`config.mk`:
```
export PLATFORM = asap7
export DESIGN_NAME = scatter32
export DESIGN_NICKNAME = d
export VERILOG_FILES = /design/src/rtl/pe_array_pkg.sv /design/src/rtl/scatter32_dec5to32.sv /design/src/rtl/scatter32.sv
export SDC_FILE = /design/constraint.sdc
export NUM_CORES = 1
export LEC_CHECK = 0
export BUFFER_PORTS_ARGS = -buffer_cell BUFx2_ASAP7_75t_R
export CORE_MARGIN = 1.5
export CORE_UTILIZATION = 35
export CORNER = BC
export DETAILED_ROUTE_END_ITERATION = 16
export GPL_TIMING_DRIVEN = 0
export SLEW_MARGIN = 10
export SYNTH_ARGS = -nofsm -noshare
export SYNTH_HDL_FRONTEND = slang
export SYNTH_HIERARCHICAL = 1
export SYNTH_MINIMUM_KEEP_SIZE = 0
export SYNTH_SLANG_ARGS = --single-unit
```
`constraint.sdc`:
```
# times in ps, capacitances in fF
create_clock -name clk -period 230 [get_ports clk]
set_clock_uncertainty 10 [all_clocks]
set_input_delay 0 -clock clk [delete_from_list [all_inputs] [get_ports clk]]
set_output_delay 0 -clock clk [all_outputs]
set_load 1 [all_outputs]
```
`src/rtl/pe_array_pkg.sv`:
```
// pe_array_pkg: shared lane constants, fill/hold state and slot mapping for the PE-array selectors
package pe_array_pkg;
  localparam int LANES = 32;
  localparam int SEL_W = 5;
  typedef enum logic {FILL, HOLD} state_t;
  function automatic int lane_lsb(input logic [SEL_W-1:0] sel, input int width = 16);
    return width * (LANES - 1 - int'(sel));
  endfunction
endpackage

```
`src/rtl/scatter32_dec5to32.sv`:
```
// dec5to32: binary lane select to one-hot lane write-enable
module dec5to32
  import pe_array_pkg::*;
(
  input  logic [SEL_W-1:0] i_sel,
  output logic [LANES-1:0] o_onehot
);
  always_comb o_onehot = LANES'(1) << i_sel;
endmodule

```
`src/rtl/scatter32.sv`:
```
// scatter32: assembles WIDTH-bit words into a 32-lane line by lane select, emits on full mask or in_last
module scatter32
  import pe_array_pkg::*;
#(
  parameter int WIDTH = 16
) (
  input  logic                   clk,
  input  logic                   rst,
  input  logic                   in_valid,
  output logic                   in_ready,
  input  logic [WIDTH-1:0]       in_data,
  input  logic [SEL_W-1:0]       in_sel,
  input  logic                   in_last,
  output logic                   out_valid,
  input  logic                   out_ready,
  output logic [WIDTH*LANES-1:0] out_data,
  output logic [LANES-1:0]       out_mask
);
  state_t r_state, w_next;
  logic [WIDTH*LANES-1:0] r_data;
  logic [LANES-1:0] r_mask, w_onehot, w_we, w_mask_next;
  logic w_accept, w_xfer;
  dec5to32 u_dec (.i_sel(in_sel), .o_onehot(w_onehot));
  // handshake flags depend only on state (and reset), never on the peer's valid/ready
  always_comb begin
    in_ready    = r_state == FILL && !rst;
    out_valid   = r_state == HOLD && !rst;
    w_accept    = in_valid && in_ready;
    w_xfer      = out_valid && out_ready;
    w_we        = w_onehot & {LANES{w_accept}};
    w_mask_next = r_mask | w_we;
    w_next      = r_state == FILL ? ((w_accept && (in_last || &w_mask_next)) ? HOLD : FILL)
                                  : (out_ready ? FILL : HOLD);
  end
  always_ff @(posedge clk) begin
    if (rst) begin
      r_state <= FILL;
      r_data  <= '0;
      r_mask  <= '0;
    end else begin
      r_state <= w_next;
      if (w_xfer) begin
        r_data <= '0;
        r_mask <= '0;
      end else begin
        r_mask <= w_mask_next;
        for (int l = 0; l < LANES; l++)
          if (w_we[l]) r_data[lane_lsb(SEL_W'(l), WIDTH) +: WIDTH] <= in_data;
      end
    end
  end
  assign out_data = r_data;
  assign out_mask = r_mask;
endmodule

```
==> results of run 1 <==
## cell families (layout without fill, tap and decap cells)
logic type      count (synthesis)  count (layout)  share of synthesized area, %
simple gates                  388             388                          11.1
compound gates                767             767                          25.9
buf+inv                       826            1589                          13.8
flops                         545             545                          49.2
## metrics by stage
step / setup WS, ps / hold slack, ps / instances / cell area (sq um) / setup TNS, ps
global placement: -43.8 / 8.68 / 3375 / 373 / -4369
floorplan: -1.86 / -6.47 / 2526 / 323 / -1.86
CTS: -14.4 / 0.714 / 3567 / 396 / -14.4
global route: -10.4 / 0.934 / 3570 / 397 / -67.5
finish: -7.26 / 3.35 / 3570 / 397 / -7.26
detailed placement: -44.0 / 8.78 / 3375 / 373 / -4601
## how the worst min path moves through the flow
stage / from / endpoint / slack [ps] / cells after the start
2_1_floorplan: in_last / r_state / -6 / 2
3_3_place_gp: in_last / r_state / 9 / 3
3_5_place_dp: in_last / r_state / 9 / 3
4_1_cts: in_data[13] / out_data[13] / 0.7 / 7
5_1_grt: in_sel[2] / out_mask[28] / 0.9 / 8
6_report: in_sel[2] / out_mask[28] / 3 / 8
## worst register-to-register path: cells and delay by family, from the launching register on
family          cells  stage delay [ps]
compound gates      2               46
simple gates        4              127
flops               1               47
## cells in the mapped netlist (2+ instances only)
library cell  number
AND4x2             6
AO21x1           209
AND5x1             7
BUFx6f             6
DFFHQNx1         545
INVx2              2
INVx3              2
OA211x2          512
NOR2x2             2
AO22x1            12
BUFx4f             3
AND5x2             5
AND3x1             4
AND4x1             8
OAI21x1            3
NOR2x1             6
INVx1            564
OR3x1             18
BUFx3              6
AND2x2             8
AOI21x1           28
NAND2x1          318
BUFx2            241
OR5x1              3
## area by class of cell
type,instances,area [sq um]
fill,4823,520
sequential,545,159
multi-input combinational,1155,120
timing repair buffer,729,53.6
inverter,569,25.0
buffer,239,18.9
clock buffer,44,11.3
tap,281,8.19
clock inverter,8,1.20
## power groups by stage
stage	clock, mW	sequential (mW)	combinational, mW
floorplan	0	3.74	0.275
global placement	0	3.74	0.423
detailed placement	0	3.74	0.422
CTS	2.74	3.62	0.481
global route	2.83	3.61	0.505
finish	2.72	3.62	0.487
## state kept, by name, indices dropped and copies added (netlist names)
| register | count |
|---|---|
| out_data | 512 |
| out_mask | 32 |
| r_state | 1 |
## layer usage
metal,vias up,part of all wire (%)
M7,-,0
M6,0,0.026
M3,1941,46
M2,14500,39
M5,2,3.6
M1,9647,-
M4,372,12
## repair_timing
action,in CTS,in global routing
gates resized for setup,32,34
hold buffers,137,1
cloned,0,1
endpoints found under the hold margin,545,1
setup endpoints to repair,225,164
pin swaps,14,18
setup buffers,16,6
==> out/metrics.yaml, run 1 <==
outcome:
  status: "finished with violations"
  violations: "negative setup slack"
routing:
  wirelength_um: 11600
  wl_per_cell_um: 3.25
  wl_m2_um: 4510
  route.m4.wl_um: 1380
  drt_iter0_drc: 723
  routed-via-count: 26500
  drtPass1Iterations: 4
  viasPerCell: 7.41
  dr_wl_m3_um: 5300
  drc: 0
  antenna_left: 0
power:
  finalPower_mw: 6.83
  switching_share_pct: 24.1
  intPower_mw: 5.18
  power_frac_comb_pct: 7.1
  p_leak_nw: 272
  power.density_nw_per_um2: 17200
  p_clk_share_pct: 39.9
  switchingPower_mw: 1.65
  sequentialPowerShare_pct: 53.0
  peakVddDrop_uv: 7780
floorplanning:
  io_pins: 572
  die_height_um: 33.4
  initial_core_util_pct: 35.2
  rows: 112
  design.die.area_sq_um: 1110
  core_area_sq_um: 918
  die_w_um: 33.4
sta:
  hold_viol: 0
  tightest_slew_ps: 71.7
  post-route-min-period_ps: 237
  setup_slack_ps: -7.26
  fin_crit_sh_pct: 103
  rsz0062_at_grt: "yes"
  setup-violations-final: 1
  max_freq_ghz: 4.21
  maxSlewHeadroom_pct: 77.6
  finalMaxSlewViolations: 0
setup_path:
  crit_slowest_cell: "DFFHQNx2"
  crit_family: "simple AND/OR/NAND/NOR gates"
  crit_path_start_kind: "flop"
  cp-startpoint: "r_state"
  cp_cell_sequence: "NAND2x2 -> OR3x2 -> AO22x1 -> OR5x1 -> OR5x1 -> OAI21x1"
  cp.arrival_ps: 297
  crit_type: "flop to flop"
  path_buf_inv: 0
  crit_path_end_kind: "flop"
  critPathMaxStageDelay_ps: 47
  rrSetupSlack_ps: -7
  rr_worst_depth: 6
  path_depth: 6
  crit_end: "r_state"
  cp_max_fo: 7
  rr_startpoint: "r_state"
  cp_data_required_time_ps: 289
  path_common_cell: "OR5x1"
  reg2reg_to: "r_state"
global_route:
  grt-busiest-layer: "M2"
  grtUsagem3_pct: 23.2
  use_m2_pct: 27.5
  grt_pass1_wl_um: 15800
  grt_start_max_net_pins: 25
  grt_pass1_vias: 22600
  grt.total_usage_pct: 11.9
  overflow: 0
  grt_use_m4_pct: 4.96
logic_synthesis:
  ys_top_cells_by_area: "DFFHQNx1 49%, OA211x2 18%, NAND2x1 8.6%"
  synth_area_sq_um: 323
  synth.distinct_cells: 32
  avgSynthCellArea_sq_um: 0.128
  ys_async_sr_fraction_pct: 0
  syn-num-nets: 2552
  seq_area_frac_synth_pct: 49.2
  yosys.area.top_type: "DFFHQNx1"
  ys.flop_type: "DFFHQNx1"
  synth_cells: 2526
  yosysWarnings: 33
  synth_top_cell_area_share_pct: 49.2
  ys_ff_latch: 545
clocking:
  numClockSinks: 545
  cts_root_buffer: "BUFx8"
  cts_tree: "done"
  worstSkewPairLatency_ps: 83
  path_clk_slew_ps: 17
  h-tree-depth: 1
  cts_buffers: 29
  ctsLongestPathBuffers: 3
finish:
  num_antenna_cells: 0
  nNetsFinal: 3294
  drive_above_1_share_pct: 48.2
  final_util_pct: 43.3
  final_common_cell: "BUFx2"
  most-common-layout-cells: "916 x BUFx2, 564 x INVx1, 544 x DFFHQNx1"
  syn_to_final_growth_pct: 23.0
placed_design:
  routabilityCongestion: 0.589
  buffer_ports.inserted: 568
  dpl.hpwl_um: 8420
hold_path:
  hold_path_class: "primary input to flop"
job:
  maxCapViolCount: 0
(Power assumes the default switching activity.)
==> run 2, diff against run 1 <==
Settings changed: GPL_TIMING_DRIVEN 0 to not set.
==> run 2 against run 1 <==
Against the previous run: the run still ends with negative setup slack unresolved; final cell count fell by 4.9%; power rose by 0.16%; sequential cell count unchanged; count of clock-buffer cells in the layout shrank 3; critical endpoint is now out_data[111].
==> out/metrics.yaml, run 2 (synthesis gave the netlist of run 1 again) <==
power:
  finalPower_mw: 6.84
  intPower_mw: 5.18
  switchingPower_mw: 1.65
  p_leak_nw: 264
  power.density_nw_per_um2: 17700
  sequentialPowerShare_pct: 52.8
  peakVddDrop_uv: 7190
  switching_share_pct: 24.2
  p_clk_share_pct: 40.7
  power_frac_comb_pct: 6.4
setup_path:
  crit_type: "flop to flop"
  cp_cell_sequence: "BUFx6f -> OA21x2 -> BUFx3 -> BUFx24 -> OA211x2 -> BUFx2"
  path_buf_inv: 4
  cp_data_required_time_ps: 293
  crit_path_start_kind: "flop"
  crit_family: "compound AO/OA/AOI/OAI gates"
  cp.arrival_ps: 306
  critPathMaxStageDelay_ps: 60
  cp_max_fo: 120
  crit_path_end_kind: "flop"
  crit_slowest_cell: "OA211x2"
routing:
  routed-via-count: 25500
  viasPerCell: 7.53
  wirelength_um: 10700
  drtPass1Iterations: 5
  drt_iter0_drc: 720
  antenna_left: 0
  wl_per_cell_um: 3.16
  drc: 0
sta:
  whs_ps: 2.81
  finalMaxSlewViolations: 0
  post-route-min-period_ps: 243
  setup_slack_ps: -13.0
  max_freq_ghz: 4.12
  rsz0062_at_grt: "yes"
  maxSlewHeadroom_pct: 55.6
  tightest_slew_ps: 142
  setup-violations-final: 2
  fin_crit_sh_pct: 106
  hold_viol: 0
  finalSetupTns_ps: -17.2
floorplanning:
  rows: 112
  die_w_um: 33.4
  die_height_um: 33.4
  io_pins: 572
  core_area_sq_um: 918
  design.die.area_sq_um: 1110
  initial_core_util_pct: 35.2
clocking:
  h-tree-depth: 1
  cts_tree: "done"
  path_clk_slew_ps: 17
  cts_buffers: 29
  numClockSinks: 545
  cts_root_buffer: "BUFx8"
  ctsLongestPathBuffers: 3
  worstSkewPairLatency_ps: 77
global_route:
  grt_pass1_wl_um: 14800
  grt.total_usage_pct: 11.0
  grt_pass1_vias: 21700
  overflow: 0
  grt_start_max_net_pins: 121
finish:
  num_antenna_cells: 0
  final_common_cell: "BUFx2"
  fin_area_sq_um: 386
  nNetsFinal: 3117
  most-common-layout-cells: "699 x BUFx2, 564 x INVx1, 544 x DFFHQNx1"
  final_util_pct: 42.1
  drive_above_1_share_pct: 44.5
  syn_to_final_growth_pct: 19.6
  stdcell_count: 3394
  largest_register_ffs: 512
placed_design:
  dp_cells: 3204
  dpl.hpwl_um: 6630
  routabilityCongestion: 0.571
  place_ws_ps: 3.99
  placed_area_sq_um: 363
  buffer_ports.inserted: 571
outcome:
  status: "finished with violations"
  violations: "negative setup slack"
job:
  maxCapViolCount: 0
hold_path:
  hold_path_class: "primary input to flop"
[run 2: cell types whose count changed in the layout (fill, tap and decap cells not counted), sizes merged]
cell | before | now
BUF | 1012 | 832
CKINVDC | 2 | 3
INV | 575 | 578
[run 2: area by class of cell]
type	count	area [sq um]
fill	4552	531
clock buffer	41	11.3
tap	281	8.19
clock inverter	12	1.78
timing repair buffer	791	61.6
inverter	569	25.0
multi-input combinational	1155	119
sequential	545	159
[run 2: repair_timing]
| action | 4_1_cts | 5_1_grt |
|---|---|---|
| endpoints found under the hold margin | 545 | 0 |
| setup endpoints to repair | 0 | 170 |
| resized for setup | 0 | 7 |
| setup buffers | 0 | 10 |
| hold buffers | 126 | 0 |
[run 2: final timing paths]
kind,start,to,slack [ps],cells after the start
max,r_state,out_data[111],-13,6
min,in_data[5],out_data[453],3,6
max reg2reg,r_state,out_data[111],-13,6
min reg2reg,out_mask[23],out_mask[23],27,1
[run 2: routing by layer]
metal  vias up  GRT usage [%]  wire [um]
M7           -              0          0
M6           0              0          0
M5           4           2.54        450
M4         402           4.48       1380
M3        1924           20.7       4770
M2       13900           26.1       4140
M1        9294              -          -
[run 2: worst register-to-register path: stages (launching register included)]
cell and delay, ps:
DFFHQNx2 45, BUFx6f 16, OA21x2 18, BUFx3 15, BUFx24 19, OA211x2 100
BUFx2 15
[run 2: power by group through the flow]
stage	sequential, mW	combinational, mW	clock, mW
after global routing	3.61	0.461	2.90
after global placement	3.74	0.374	0
final	3.61	0.439	2.79
after detailed placement	3.74	0.373	0
after CTS	3.62	0.431	2.80
after floorplan	3.74	0.275	0
==> run 3, diff against run 2 <==
Settings changed: CORE_MARGIN 1.5 to not set, SKIP_CTS_REPAIR_TIMING set to 1.
==> run 3 against run 2 <==
Against the previous run: the run ends with negative hold slack, negative setup slack unresolved; power is 1.9% higher; critical path depth fell by 2; utilization barely moved; die area fell by 5.9%; combinational power is 3% lower; worst hold slack got worse by 4.5 ps; clock power up 5%; worst setup slack lost 26 ps; final cell count shrank 0.18%; count of clock-buffer cells in the layout did not move; sequential cell count did not move; sequential share of layout area about the same; critical path type unchanged; critical endpoint is now out_data[57]; largest power group unchanged.
==> out/metrics.yaml, run 3 (synthesis gave the netlist of run 1 again) <==
global_route:
  grt_pass1_vias: 21100
  grt.total_usage_pct: 10.6
  overflow: 0
  grt_pass1_wl_um: 13600
  grt_start_max_net_pins: 106
clocking:
  worstSkewPairLatency_ps: 79
  path_clk_slew_ps: 17
  h-tree-depth: 1
  cts_buffers: 30
  cts_tree: "done"
  numClockSinks: 545
  ctsLongestPathBuffers: 3
  cts_root_buffer: "BUFx8"
finish:
  stdcell_count: 3388
  syn_to_final_growth_pct: 19.6
  largest_register_ffs: 512
  fillers: 4603
  final_common_cell: "BUFx2"
  drive_above_1_share_pct: 44.4
  fin_area_sq_um: 386
  most-common-layout-cells: "691 x BUFx2, 564 x INVx1, 544 x DFFHQNx1"
  nNetsFinal: 3109
  final_util_pct: 42.1
  num_antenna_cells: 0
routing:
  drtPass1Iterations: 5
  antenna_left: 0
  wl_m2_um: 3990
  viasPerCell: 7.52
  routed-via-count: 25500
  route.m4.wl_um: 1230
  dr_wl_m3_um: 4680
  drc: 0
  wl_per_cell_um: 3.05
  drt_iter0_drc: 691
  wirelength_um: 10300
placed_design:
  place_ws_ps: 2.05
  dp_cells: 3210
  dpl.hpwl_um: 6410
  routabilityCongestion: 0.563
  placed_area_sq_um: 363
  buffer_ports.inserted: 571
sta:
  whs_ps: -1.69
  finalSetupTns_ps: -2482
  setup-violations-final: 103
  finalMaxSlewViolations: 0
  maxSlewHeadroom_pct: 39.4
  tightest_slew_ps: 194
  hold_viol: 4
  max_freq_ghz: 3.72
  fin_crit_sh_pct: 117
  post-route-min-period_ps: 269
  rsz0062_at_grt: "no"
  setup_slack_ps: -38.7
floorplanning:
  die_w_um: 32.4
  initial_core_util_pct: 35.2
  design.die.area_sq_um: 1050
  die_height_um: 32.4
  io_pins: 572
  core_area_sq_um: 918
  rows: 112
power:
  p_clk_share_pct: 42.0
  peakVddDrop_uv: 8330
  switchingPower_mw: 1.70
  power.density_nw_per_um2: 18000
  p_leak_nw: 265
  switching_share_pct: 24.4
  power_frac_comb_pct: 6.1
  finalPower_mw: 6.97
  sequentialPowerShare_pct: 51.9
  intPower_mw: 5.26
outcome:
  status: "finished with violations"
  violations: "negative hold slack, negative setup slack"
hold_path:
  hold_path_class: "primary input to flop"
setup_path:
  cp_max_fo: 105
  crit_path_end_kind: "flop"
  cp_data_required_time_ps: 293
  cp.arrival_ps: 332
  crit_type: "flop to flop"
  crit_path_start_kind: "flop"
job:
  maxCapViolCount: 0
==> run 3: changes by cell type in the layout (fill, tap and decap cells not counted) <==
cell	before	now
BUFx4f	7	4
CKINVDCx10	0	1
CKINVDCx5p33	2	1
CKINVDCx14	0	1
BUFx2	699	691
BUFx6f	27	31
CKINVDCx11	1	0
BUFx16f	27	28
INVx6	1	4
BUFx3	61	58
==> run 3: critical path: stages, from the launching register on <==
cell and delay (ps):
DFFHQNx2 47, BUFx3 20, OA21x2 28, BUFx24 26
OA211x2 72
==> run 3: per-layer routing <==
layer,global-route usage (%),vias to the layer above,share of wire (%)
M7,0,-,0
M6,0,0,0
M5,2.21,2,4.1
M4,3.71,415,12
M3,20.3,1810,45
M2,25.6,14000,39
M1,-,9280,-
==> run 3: area by class of cell <==
class | count | area (sq um) | area share [%]
multi-input combinational | 1155 | 119 | 30.9
inverter | 569 | 25.0 | 6.48
timing repair buffer | 782 | 60.8 | 15.7
sequential | 545 | 159 | 41.1
clock inverter | 15 | 2.19 | 0.566
clock buffer | 41 | 11.8 | 3.05
tap | 281 | 8.19 | 2.12
==> run 3: path summary, 6_finish.rpt <==
check	from	end	slack, ps	cells after the start
worst min-delay path	in_data[13]	out_data[381]	-2	6
worst max register to register	r_state	out_data[57]	-39	4
worst min register to register	out_mask[23]	out_mask[23]	26	1
worst max-delay path	r_state	out_data[57]	-39	4
==> run 3: power by group through the flow <==
stage | clock [mW] | combinational, mW | sequential, mW
after floorplan | 0 | 0.275 | 3.74
after global placement | 0 | 0.372 | 3.74
after detailed placement | 0 | 0.371 | 3.74
after CTS | 2.95 | 0.372 | 3.62
after global routing | 3.05 | 0.443 | 3.61
final | 2.93 | 0.424 | 3.61
